<file path="src/rtl/clk_sel_pkg.sv">
// Shared encodings, FSM state type and source-priority helper for the clock-select sequencer.
package clk_sel_pkg;

    localparam logic [1:0] SEL_CLK1 = 2'b00;
    localparam logic [1:0] SEL_CLK2 = 2'b01;
    localparam logic [1:0] SEL_CLK3 = 2'b10;
    localparam logic [1:0] SEL_BAD  = 2'b11;

    typedef enum logic {
        ST_IDLE   = 1'b0,
        ST_SETTLE = 1'b1
    } state_t;

    // Lowest-index healthy source; SEL_BAD when nothing is healthy.
    function automatic logic [1:0] lowest_ok(input logic [2:0] ok);
        if (ok[0]) return SEL_CLK1;
        if (ok[1]) return SEL_CLK2;
        if (ok[2]) return SEL_CLK3;
        return SEL_BAD;
    endfunction

endpackage

</file>
<file path="src/rtl/clk_sel_ctrl_if.sv">
// Request handshake, health flags and mux-side status of the clock-select sequencer.
interface clk_sel_ctrl_if;
    logic       req_valid;
    logic [1:0] req_sel;
    logic       req_ready;
    logic [2:0] clk_ok;
    logic [1:0] sel;
    logic       busy;
    logic       done;
    logic       err;
    logic       fail_evt;
    logic       no_clk;

    modport master (
        output req_valid, req_sel, clk_ok,
        input  req_ready, sel, busy, done, err, fail_evt, no_clk
    );

    modport slave (
        input  req_valid, req_sel, clk_ok,
        output req_ready, sel, busy, done, err, fail_evt, no_clk
    );
endinterface

</file>
<file path="src/rtl/sync_2ff.sv">
// Single-bit two-flop synchronizer, asynchronously cleared to 0.
module sync_2ff (
    input  logic clk,
    input  logic rst,
    input  logic d,
    output logic q
);
    logic meta;

    always_ff @(posedge clk or posedge rst) begin
        if (rst) begin
            meta <= 1'b0;
            q    <= 1'b0;
        end else begin
            meta <= d;
            q    <= meta;
        end
    end
endmodule

</file>
<file path="src/rtl/clk_sel_ctrl.sv">
// Clock-select sequencer driving the glitch-free mux select with a settle hold-off.
// Automatic failover away from a dead source is built when CLK_SEL_FAILOVER_EN is defined.
//
// state     | meaning
// ST_IDLE   | sel stable, requests (or failover) may start a switch
// ST_SETTLE | sel just changed, holding it while the mux handshakes
module clk_sel_ctrl
    import clk_sel_pkg::*;
#(
    parameter int         SETTLE_CYC = 16,
    parameter logic [1:0] RST_SEL    = SEL_CLK1
) (
    input  logic           clk,
    input  logic           rst,
    clk_sel_ctrl_if.slave  bus
);
    localparam int CW = $clog2(SETTLE_CYC + 1);

    state_t        state;
    logic [CW-1:0] cnt;
    logic [2:0]    ok_s;
    logic [3:0]    ok_ext;
    logic [1:0]    sel_q;
    logic          busy_q;
    logic          done_q;
    logic          err_q;
    logic          fail_q;
    logic          no_clk_q;
    logic          fo_start;
    logic [1:0]    fo_sel;
    logic          req_bad;

    for (genvar gi = 0; gi < 3; gi++) begin : g_sync
        sync_2ff u_sync (
            .clk (clk),
            .rst (rst),
            .d   (bus.clk_ok[gi]),
            .q   (ok_s[gi])
        );
    end

    // Pad so a 2-bit select can index health safely; the illegal code reads as unhealthy.
    assign ok_ext  = {1'b0, ok_s};
    assign req_bad = (bus.req_sel == SEL_BAD) || !ok_ext[bus.req_sel];

`ifdef CLK_SEL_FAILOVER_EN
    // |ok_s covers the cycle where ok_s has just emptied but registered no_clk still lags.
    assign fo_sel   = lowest_ok(ok_s);
    assign fo_start = (state == ST_IDLE) && !ok_ext[sel_q] && !no_clk_q && (|ok_s);
`else
    assign fo_sel   = SEL_CLK1;
    assign fo_start = 1'b0;
`endif

    always_ff @(posedge clk or posedge rst) begin
        if (rst) begin
            state    <= ST_IDLE;
            sel_q    <= RST_SEL;
            cnt      <= '0;
            busy_q   <= 1'b0;
            done_q   <= 1'b0;
            err_q    <= 1'b0;
            fail_q   <= 1'b0;
            no_clk_q <= 1'b1;
        end else begin
            done_q   <= 1'b0;
            err_q    <= 1'b0;
            fail_q   <= 1'b0;
            no_clk_q <= ~|ok_s;
            case (state)
                ST_IDLE: begin
                    if (fo_start) begin
                        sel_q  <= fo_sel;
                        cnt    <= CW'(SETTLE_CYC);
                        busy_q <= 1'b1;
                        fail_q <= 1'b1;
                        state  <= ST_SETTLE;
                    end else if (bus.req_valid) begin
                        if (req_bad) begin
                            err_q <= 1'b1;
                        end else if (bus.req_sel == sel_q) begin
                            done_q <= 1'b1;
                        end else begin
                            sel_q  <= bus.req_sel;
                            cnt    <= CW'(SETTLE_CYC);
                            busy_q <= 1'b1;
                            state  <= ST_SETTLE;
                        end
                    end
                end
                ST_SETTLE: begin
                    cnt <= cnt - 1'b1;
                    if (cnt == CW'(1)) begin
                        busy_q <= 1'b0;
                        done_q <= 1'b1;
                        state  <= ST_IDLE;
                    end
                end
            endcase
        end
    end

    assign bus.req_ready = (state == ST_IDLE) && !fo_start;
    assign bus.sel       = sel_q;
    assign bus.busy      = busy_q;
    assign bus.done      = done_q;
    assign bus.err       = err_q;
    assign bus.fail_evt  = fail_q;
    assign bus.no_clk    = no_clk_q;
endmodule

</file>
<file path="src/flat_wrapper.sv">
// flat-port wrapper written by rule: the top's interface ports become plain ports
module clk_sel_ctrl_flat import clk_sel_pkg::*;
#(
    parameter int         SETTLE_CYC = 16,
    parameter logic [1:0] RST_SEL    = SEL_CLK1
)
  (clk, rst, bus_req_valid, bus_req_sel, bus_clk_ok, bus_req_ready, bus_sel, bus_busy, bus_done, bus_err, bus_fail_evt, bus_no_clk);
  clk_sel_ctrl_if bus_i ();
  input  logic clk;
  input  logic rst;
  input wire logic [$bits(bus_i.req_valid)-1:0] bus_req_valid;
  input wire logic [$bits(bus_i.req_sel)-1:0] bus_req_sel;
  input wire logic [$bits(bus_i.clk_ok)-1:0] bus_clk_ok;
  output wire logic [$bits(bus_i.req_ready)-1:0] bus_req_ready;
  output wire logic [$bits(bus_i.sel)-1:0] bus_sel;
  output wire logic [$bits(bus_i.busy)-1:0] bus_busy;
  output wire logic [$bits(bus_i.done)-1:0] bus_done;
  output wire logic [$bits(bus_i.err)-1:0] bus_err;
  output wire logic [$bits(bus_i.fail_evt)-1:0] bus_fail_evt;
  output wire logic [$bits(bus_i.no_clk)-1:0] bus_no_clk;
  assign bus_i.req_valid = bus_req_valid;
  assign bus_i.req_sel = bus_req_sel;
  assign bus_i.clk_ok = bus_clk_ok;
  assign bus_req_ready = bus_i.req_ready;
  assign bus_sel = bus_i.sel;
  assign bus_busy = bus_i.busy;
  assign bus_done = bus_i.done;
  assign bus_err = bus_i.err;
  assign bus_fail_evt = bus_i.fail_evt;
  assign bus_no_clk = bus_i.no_clk;
  clk_sel_ctrl #(.SETTLE_CYC(SETTLE_CYC), .RST_SEL(RST_SEL)) u_core (.clk(clk), .rst(rst), .bus(bus_i));
endmodule
</file>
<file path="config.mk">
export PLATFORM = asap7
export DESIGN_NAME = clk_sel_ctrl_flat
export DESIGN_NICKNAME = d
export VERILOG_FILES = /design/src/rtl/clk_sel_pkg.sv /design/src/rtl/clk_sel_ctrl_if.sv /design/src/rtl/sync_2ff.sv /design/src/rtl/clk_sel_ctrl.sv /design/src/flat_wrapper.sv
export SDC_FILE = /design/constraint.sdc
export NUM_CORES = 1
export LEC_CHECK = 0
export BUFFER_PORTS_ARGS = -buffer_cell BUFx2_ASAP7_75t_R
export CAP_MARGIN = 20
export CORE_ASPECT_RATIO = 0.5
export CORE_MARGIN = 1
export CORE_UTILIZATION = 35
export CORNER = BC
export DETAILED_ROUTE_END_ITERATION = 16
export MAX_ROUTING_LAYER = M5
export PLACE_DENSITY_LB_ADDON = 0.2
export SLEW_MARGIN = 20
export SYNTH_ARGS = -nofsm -noshare
export SYNTH_HDL_FRONTEND = slang
export SYNTH_SLANG_ARGS = --single-unit
</file>
<file path="constraint.sdc">
# times in ps, capacitances in fF
create_clock -name clk -period 235 [get_ports clk]
set_input_delay 47 -clock clk [delete_from_list [all_inputs] [get_ports clk]]
set_output_delay 47 -clock clk [all_outputs]
set_load 3 [all_outputs]
</file>
### Yosys cells after proc, flatten, opt, wreduce, memory -nomap -nowiden

Cells that the tools add are included.

* output and inout port bits: 8
* register bits after elaboration: 18
* word-level logic and storage cells: 56

* mux-type cells: 24
* add/subtract/negate cells: 1
* $lt $le $gt $ge: 1
* reductions and logical operators: 7
* bitwise gates (word level): 3
* eq/ne operators: 7

Operators by type and width (count)
* $mux W1: 16
* $mux W5: 3
* $pmux W5 S2: 1
* $ne A2 B2 Y1 const B: 4
* $reduce_and A4 Y1: 2
* $pmux W1 S2: 3
* $eq A5 B1 Y1 const B: 1
* $sub A5 B1 Y5 const B: 1
* $lt A2 B3 Y1 const B: 1
* $not A1 Y1: 3
* $reduce_and A3 Y1: 1
* $reduce_or A3 Y1: 1
* $bmux W1 S2: 1
* $eq A2 B2 Y1: 1
* $eq A2 B2 Y1 const B: 1
* $logic_not A1 Y1: 2
* $logic_or A1 B1 Y1: 1

### Logic depth before layout (Yosys ltp)

Gate-level depths: netlist of run 1.

* depth after elaboration: 7
* depth in mapped cells: 4
* gate-level depth less buffers: 4

### Modules after synthesis

From an unflattened synthesis of run 1, not the netlist that was laid out.

* cell total of the unflattened synthesis: 86
* area, all modules: 12.451 µm²

Modules (own cells, without submodules)
* clk_sel_ctrl: area each 9.390 µm², instances 1, cells each 68
* sync_2ff: area each 1.021 µm², instances 3, cells each 6

### Worst setup path before layout of run 1

OpenSTA, ideal clock, no wires.

* path kind: register to register
* start point: register u_core.state
* end point: register u_core.done_q, in the netlist u_core.bus.done
* setup slack: 75.2 ps
* required time: 220.2 ps
* stages on the path, launching flop included: 5
* path buffers: 0
* period minus slack after synthesis: 159.8 ps
* setup time: 14.8 ps
* arrival: 145.0 ps
* path through: DFFASRHQNx1 -> INVx2 -> AND4x1 -> AND3x1 -> AO21x1

* cells in the longest elaborated chain, start to end: 2

RTL lines
* start, declared: RTL line clk_sel_ctrl.sv:19 `state_t state;`
* start signal, assigned: RTL line clk_sel_ctrl.sv:57 `state <= ST_IDLE;`
* start signal, assigned: RTL line clk_sel_ctrl.sv:77 `state <= ST_SETTLE;`
* start signal, assigned: RTL line clk_sel_ctrl.sv:87 `state <= ST_SETTLE;`
* $not A1 Y1: RTL line clk_sel_ctrl.sv:70 `case (state)`
* $pmux W1 S2 (*): RTL line clk_sel_ctrl.sv:70
* end signal, assigned: RTL line clk_sel_ctrl.sv:66 `done_q <= 1'b0;`
* end signal, assigned: RTL line clk_sel_ctrl.sv:82 `done_q <= 1'b1;`
* end signal, assigned: RTL line clk_sel_ctrl.sv:95 `done_q <= 1'b1;`
* end, declared: RTL line clk_sel_ctrl.sv:25 `logic done_q;`

Every way passes the cells marked *; elsewhere a longest branch is shown, timed or not.
A chain may end at the register's enable or synchronous reset.

### Final worst setup path of run 1

* start point: register u_core.state
* end point: output bus_req_ready

* cells in the longest elaborated chain, start to end: 1

RTL lines
* $not A1 Y1: RTL line clk_sel_ctrl.sv:103 `assign bus.req_ready = (state == ST_IDLE) && !fo_start;`
* end, declared: RTL line flat_wrapper.sv:14 `output wire logic [$bits(bus_i.req_ready)-1:0] bus_req_ready;`

No other way between the ends.

==> results.txt, run 1 <==
The number of buffers and inverters on the critical path came out at 1. The top achievable clock speed came out at 5960 MHz. The largest total area in the synthesized netlist belongs to DFFASRHQNx1. The commonest cells after synthesis are DFFASRHQNx1 (18), INVx1 (15), AND2x2 (5).

Routability-driven placement finished with a final weighted congestion of 0.527. The per-cell via count in the routed design is 5.30. After clock tree synthesis, the flow added hold-fix buffers numbering 0.

Yosys attributes the largest share of cell area to DFFASRHQNx1 (56%), INVx1 (5.4%), AO211x2 (3.8%). The clock tree from TritonCTS is done. The total of warnings raised by yosys came out at 1.

The tool flagged a number of max-cap violations equal to 0. Along the worst hold path, the cell count comes to 1. The critical path data arrival time came out at 121 ps. The post-synthesis average cell area is between 0.15 and 0.2 µm².

The length in cells of the worst reg-to-reg path is 4. The final cycle utilization of the critical path is 0.714. Setup violations remaining at the end of the flow were counted as 0. The class of the most critical hold timing path is primary input to flop. Entering global routing, the biggest net connects 19 pins. The cell family contributing the most delay on the critical path is flip-flops.

The worst setup path is captured at an output pin. In this run the critical register-to-register path is captured at u_core.bus.done. For the worst-skew pair, the clock arrives at the later sink with an insertion delay of 33 ps. The number of antenna diodes came out at 0. The final number of max-transition violations came out at 0. The minimum period implied by the final worst setup slack came out at 168 ps. At the pin with the least slew margin, the transition time is around 47 ps.

The largest fanout of any net on the critical path is 6. The total half-perimeter wirelength after legalization and detailed placement is 139 µm. The required time at the endpoint of the critical path came out at around 190 ps. Hold timing on the final database bottoms out at a slack of between 9 and 10 ps. Post-CTS timing repair inserted 0 buffers for setup. The share of the Yosys chip area taken by registers is 0.560. The worst vdd rail ir drop came out at approximately 4.1 mV.

Walking the worst path, the cells encountered are BUFx2. The number of top-level design ports came out at 16. The number of DRC markers after the initial detailed-route iteration came out at 2. The length of the first detailed-routing pass in iterations is 2.

The final net count is 120. The worst slew slack as a fraction of its limit came out at 0.854. The number of core rows came out at 15. The worst hold path begins at bus_clk_ok[0]. The number of vias after detailed routing came out at ~750. The leakage power summed over all cells is about 0.0067 µW. The leftover overflow at the end of global routing is 0. The worst reg2reg path startpoint is u_core.state.

By instance count, the leading cell after synthesis is DFFASRHQNx1. The path with the worst hold slack has its endpoint at u_core.g_sync[0].u_sync.meta. In this run the number of cells on the critical path is 1. No sink is reached through more buffers than the 2 on the longest clock path. STA classifies the critical path startpoint as a flop. The internal reg-to-reg setup slack is 73 ps. Counting flops and latches in the post-synthesis netlist gives 18.

In the synthesized netlist the dominant register cell turns out to be DFFASRHQNx1. After detailed routing, the average wire length per cell comes to 1.23 µm. The chip width is 10.3 µm. The power density relative to cell area came out at 30700 nW/µm². The fraction of final layout cells sized beyond drive strength 1 came out at 0.360. Setup repair after global routing left no endpoint under its margin.

The run finished with clean final reports. The final layout contains routed wiring with a total length of 174 µm. The count of antenna-violating nets left after detailed routing came out at 0. The area inside the core boundary came out at 33.7 µm². CTS placed an instance of BUFx2 at the clock tree root. Summing every instance area after synthesis gives 12.2 µm². The netlist uses 25 different library cells. The share of synthesized registers carrying an async set or reset came out at 1.00. The maximum cell stage delay along the critical path came out at 62 ps.

The area growth from synthesis to final layout came out at 25.0%. The first-pass GRT wire length came out at approximately 300 µm. The gate count after technology mapping came out at 76. The number of levels in the clock H-tree came out at 1.

The number of sinks driven by the clock tree came out at 18. For this configuration, the core starts out at a cell density of 0.362. The worst setup path is of the flop to output pin kind. The CTS buffer count came out at 3.

The number of global-route vias before repair is between 700 and 800. The final hold violation count is 0. The height of the die is 6.17 µm. The number of input and output port buffers inserted came out at 14.

For the final routed database, the setup TNS stands at 0 ps. The top-area cell type share of the netlist area is 0.560. Clock-pin slew was measured on the worst setup and hold paths at 23 ps. The number of cells upsized or downsized after cts is 0. The slowest stage of the critical path is the DFFASRHQNx1 cell.

The area enclosed by the die boundary came out at 63.9 µm². The global routing usage summed across all routing layers came out at 0.0498. The number of DRC violations after detailed routing came out at 0. The worst clock skew came out at 2.55 ps.
area by class of cell:
type	count	area, µm²
inverter	16	0.714
tie	19	0.831
timing repair buffer	15	1.11
sequential	18	6.82
fill	193	18.4
clock buffer	4	0.394
tap	30	0.875
multi-input combinational	39	4.49
per-stage QoR:
stage	area, µm²	utilization	worst slack [ps]	total power, µW	instances
global route	15.2	0.452	62.6	485	141
detailed placement	14.8	0.441	68.0	402	137
CTS	15.2	0.452	65.6	472	141
global placement	14.8	0.441	68.6	400	137
floorplan	12.9	-	75.2	366	93
finish	15.2	0.452	67.2	468	141
cells by family after synthesis:
group | after synthesis | synth area share
other | 2 | 0.00718
flip-flops | 18 | 0.560
buffers and inverters | 17 | 0.0646
AO/OA/AOI/OAI | 17 | 0.177
XOR/XNOR | 4 | 0.0526
AND/OR/NAND/NOR | 18 | 0.139
routing by layer:
layer,global-route usage,routed length [µm]
M2,0.0689,67
M3,0.0778,82
M4,0.0230,11
M5,0.0189,11
M6,-,0
M7,-,0
placed cells by master (no fill, tap or decap), types with 2 or more instances in the layout:
cell type | synthesis | routed
DFFASRHQNx1 | 18 | 18
TIEHIx1 | 1 | 18
BUFx2 | 1 | 17
INVx1 | 15 | 15
AND2x2 | 5 | 5
AND3x1 | 4 | 4
AO21x1 | 4 | 4
AOI21x1 | 4 | 4
NOR2x1 | 3 | 3
AO211x2 | 2 | 2
XOR2x2 | 2 | 2
OA21x2 | 2 | 2
XNOR2x2 | 2 | 2
AO22x2 | 2 | 2
registers in the layout (all words and copies together) (netlist names):
signal / count
u_core.cnt: 5
u_core.g_sync.u_sync.meta: 3
u_core.g_sync.u_sync.q: 3
u_core.bus.sel: 2
u_core.bus.busy: 1
u_core.bus.done: 1
u_core.bus.err: 1
u_core.bus.no_clk: 1
u_core.state: 1
worst max path at each step:
stage | start | end
CTS | u_core.state | bus_req_ready
global placement | bus_req_sel[0] | u_core.cnt[1]
finish | u_core.state | bus_req_ready
detailed placement | bus_req_sel[0] | u_core.cnt[2]
floorplan | u_core.state | u_core.bus.done
global route | u_core.state | bus_req_ready
where the power goes:
| part | total (µW) | leakage (µW) | internal (µW) | switching (µW) |
|---|---|---|---|---|
| Sequential | 191 | 0.00211 | 154 | 36.7 |
| Clock | 71.6 | 0.000283 | 36.4 | 35.2 |
| Combinational | 205 | 0.00429 | 115 | 90.2 |
| Total | 468 | 0.00667 | 306 | 162 |
(Power assumes the default switching activity.)
==> inputs of run 2 (changes only) <==
clock period = 150 ps   (was 235 ps; I/O delays follow)
==> run 2 against run 1 <==
  * Non-clock buffer count is 8 higher
  * Wire length is 2.3% higher
  * Clock skew is essentially flat
  * Power grew 66%
  * Flip-flop and latch count did not move
  * Critical path type is now flop to flop
  * Largest cell class unchanged
  * Largest power group unchanged
  * Clock power is 58% higher
  * Highest routed layer unchanged
==> results.txt, run 2 (synthesis gave the netlist of run 1 again) <==
Run status: completed (unchanged). The total half-perimeter wirelength after legalization and detailed placement came out at 147 µm (was 139 µm). The number of maximum-capacitance violations came out at 0 (unchanged). The number of endpoints failing setup at the final stage is 0 (unchanged). The length of the first detailed-routing pass in iterations is 2 (unchanged).

The count of antenna-violating nets left after detailed routing is 0 (unchanged). The required time at the endpoint of the critical path is 171 ps (was 188 ps). The maximum cell stage delay along the critical path came out at 48 ps (was 62 ps). The category of cells accounting for the largest share of critical-path delay is compound AO/OA/AOI/OAI gates (was flip-flops).

In the finished design, the share of the clock period the worst path needs comes to 0.985. The internal reg-to-reg setup slack is 2 ps (was 73 ps). The area growth from synthesis to final layout came out at 30.5% (was 25.0%). The worst clock skew is 2.54 ps (was 2.55 ps).

The chip width is 10.3 µm (unchanged). The fraction of final layout cells sized beyond drive strength 1 came out at 0.412 (was 0.360). The number of buffers added for setup after CTS is 0 (unchanged). The power density relative to cell area came to 48800 nW/µm² (was 30700 nW/µm²).

The slew of the pin with the lowest slew margin is 66.4 ps (was 46.6 ps). The number of cells upsized or downsized after cts is 0 (unchanged). The number of core rows came out at 15 (unchanged). The worst reg2reg path startpoint is u_core.g_sync[1].u_sync.q (was u_core.state).

The final net count was 128 (was 120). The global placer's final weighted congestion is 0.550 (was 0.527). The setup TNS came to 0 ps (unchanged). The clock tree from TritonCTS was done (unchanged). The number of input and output port buffers inserted is 14 (unchanged). The number of buffers and inverters on the critical path came out at 0 (was 1). The number of DRC markers after the initial detailed-route iteration is 16 (was 2). The switching share of power came out at 0.341 (was 0.347). The startpoint of the most critical setup path is u_core.g_sync[1].u_sync.q (was u_core.state). Counting I/O delays and the setup requirement, the final critical path takes 148 ps. The area inside the core boundary is 33.7 µm² (unchanged). The aggregate routed wire length came out at 178 µm (was 174 µm). The post-detailed-placement cell area came to 15.3 µm² (was 14.8 µm²). The clock tree root driver cell was BUFx2 (unchanged). The per-cell via count in the routed design is 5.17 (was 5.30).

The startpoint class of the critical path is a flop (unchanged). The routed length per instance is 1.19 µm (was 1.23 µm). The slowest cell on the critical path is DFFASRHQNx1 (unchanged). Setup repair after global routing missed its margin: false (unchanged). The number of global-route vias before repair came to 777 (was 744). The global routing usage summed across all routing layers is 0.0501 (was 0.0498). The number of sinks driven by the clock tree was 18 (unchanged). The register bank with the most flops was u_core.cnt (unchanged).

The most common cell after layout, fill and taps aside is BUFx2. The first-pass GRT wire length was 302 µm (was 296 µm). The reg-to-reg critical path endpoint was u_core.cnt[2] (was u_core.bus.done). The post-layout instance area is 15.9 µm² (was 15.2 µm²).

The maximum clock path buffer count was 2 (unchanged). The number of vias after detailed routing is 771 (was 748). Crit path cell chain: AND2x4, AO211x2, AO221x2, AO22x2 (was BUFx2). The internal power component came to 512 µW (was 306 µW).

The cell depth of the worst setup path is 4 (was 1). The largest fanout of any net on the critical path was 6 (unchanged). The number of top-level design ports came to 16 (unchanged). The CTS buffer count came out at 3 (unchanged). The number of antenna diodes is 0 (unchanged). The final hold violation count came out at 0 (unchanged).

The reported net switching power is 265 µW (was 162 µW). The nature of the critical path endpoint is a flop (was output pin). Derived from the worst setup path, the maximum achievable clock frequency is 6770 MHz. The largest net degree at the start of global routing came out at 12 (was 19). The effective utilization at floorplan came out at 0.362 (unchanged). The leakage power summed over all cells was 0.00723 µW (was 0.00667 µW).

The number of flip-flops in the largest register came to 5 (unchanged). Commonest cells after routing, fill and taps aside: BUFx2 (20), DFFASRHQNx1 (18), TIEHIx1 (18), INVx1 (15), BUFx3 (6) (was DFFASRHQNx1 (18), TIEHIx1 (18), BUFx2 (17), INVx1 (15), AND2x2 (5)). The sequential cell fraction of total power is 0.362 (was 0.408). The final number of max-transition violations came out at 0 (unchanged). The height of the die came to 6.17 µm (unchanged). The number of DRC violations after detailed routing came out at 0 (unchanged). The combinational fraction of design power came out at 0.493 (was 0.439). The startpoint-to-endpoint class of the critical path is flop to flop (was flop to output pin).

The timing endpoint of the critical path is u_core.cnt[2] (was bus_req_ready). The worst vdd rail ir drop came out at 7.90 mV (was 4.13 mV). Largest registers: u_core.cnt (5), u_core.g_sync.u_sync.meta (3), u_core.g_sync.u_sync.q (3) (unchanged). The clock-pin slew on the worst setup and hold paths is 23 ps (about the same). The share of power burned in the clock network was 0.145 (was 0.153).

The number of levels in the clock H-tree was 1 (unchanged). The leftover overflow at the end of global routing came to 0 (unchanged). The length in cells of the worst reg-to-reg path is 4 (unchanged). The sum of internal, switching and leakage power is 777 µW (was 468 µW).

The critical path data arrival time is 168 ps (was 121 ps). The clock network latency to the later pin of the worst-skew pair came to 33 ps (about the same). The worst slew slack as a fraction of its limit is 0.792 (was 0.854). The area enclosed by the die boundary is 63.9 µm² (unchanged). The class of the most critical hold timing path is primary input to flop (unchanged).
-- run 2: cell count changes in the layout (fill, tap and decap cells not counted) --
cell,before,now
BUFx3,1,6
BUFx2,17,20
AND3x2,0,1
AND3x1,4,3
-- run 2: stage by stage --
stage / setup slack [ps] / std cells / util / hold slack [ps]
floorplan: -8.01 / 93 / - / 20.0
global placement: 0.565 / 142 / 0.454 / 30.9
detailed placement: -0.600 / 142 / 0.454 / 31.2
CTS: 0.208 / 149 / 0.472 / 4.07
global route: 0.00250 / 149 / 0.472 / 3.42
finish: 2.29 / 149 / 0.472 / 4.93
-- run 2: worst min-delay path by stage --
stage	from	to	slack (ps)	cells after the start
finish	bus_clk_ok[2]	u_core.g_sync[2].u_sync.meta	5	2
global route	bus_clk_ok[2]	u_core.g_sync[2].u_sync.meta	3	2
CTS	bus_clk_ok[2]	u_core.g_sync[2].u_sync.meta	4	2
detailed placement	bus_clk_ok[0]	u_core.g_sync[0].u_sync.meta	31	1
global placement	u_core.g_sync[0].u_sync.meta	u_core.g_sync[0].u_sync.q	31	1
floorplan	bus_clk_ok[0]	u_core.g_sync[0].u_sync.meta	20	0
-- run 2: worst reg2reg max path, delay by kind of cell (launching register included) --
| kind | cells | stage delay, ps |
|---|---|---|
| AOI/OAI and AO/OA | 3 | 72 |
| DFF | 1 | 48 |
| and+or+nand+nor | 1 | 16 |
-- run 2: area by class of cell --
type                            instances  area (µm²)
Fill cell                             195        17.8
Sequential cell                        18        6.82
Multi-Input combinational cell         39        4.51
Timing Repair Buffer                   23        1.76
Tap cell                               30       0.875
Tie cell                               19       0.831
Inverter                               16       0.714
Clock buffer                            4       0.394
-- run 2: repair_timing --
action,in CTS,in global routing
hold endpoints to repair,3,0
hold buffers,3,0
setup endpoints to repair,0,3
-- run 2: metal layers --
metal / track usage / routed length (µm)
M7: - / 0
M6: - / 0
M5: 0.0146 / 10
M4: 0.0212 / 9
M3: 0.0827 / 93
M2: 0.0698 / 65
-- run 2: power groups by stage --
stage                     Sequential, µW  Clock [µW]  Combinational (µW)
after floorplan                      304           0                 271
after global placement               286           0                 382
after detailed placement             288           0                 383
after CTS                            282         115                 386
after global routing                 286         119                 400
final                                281         113                 383
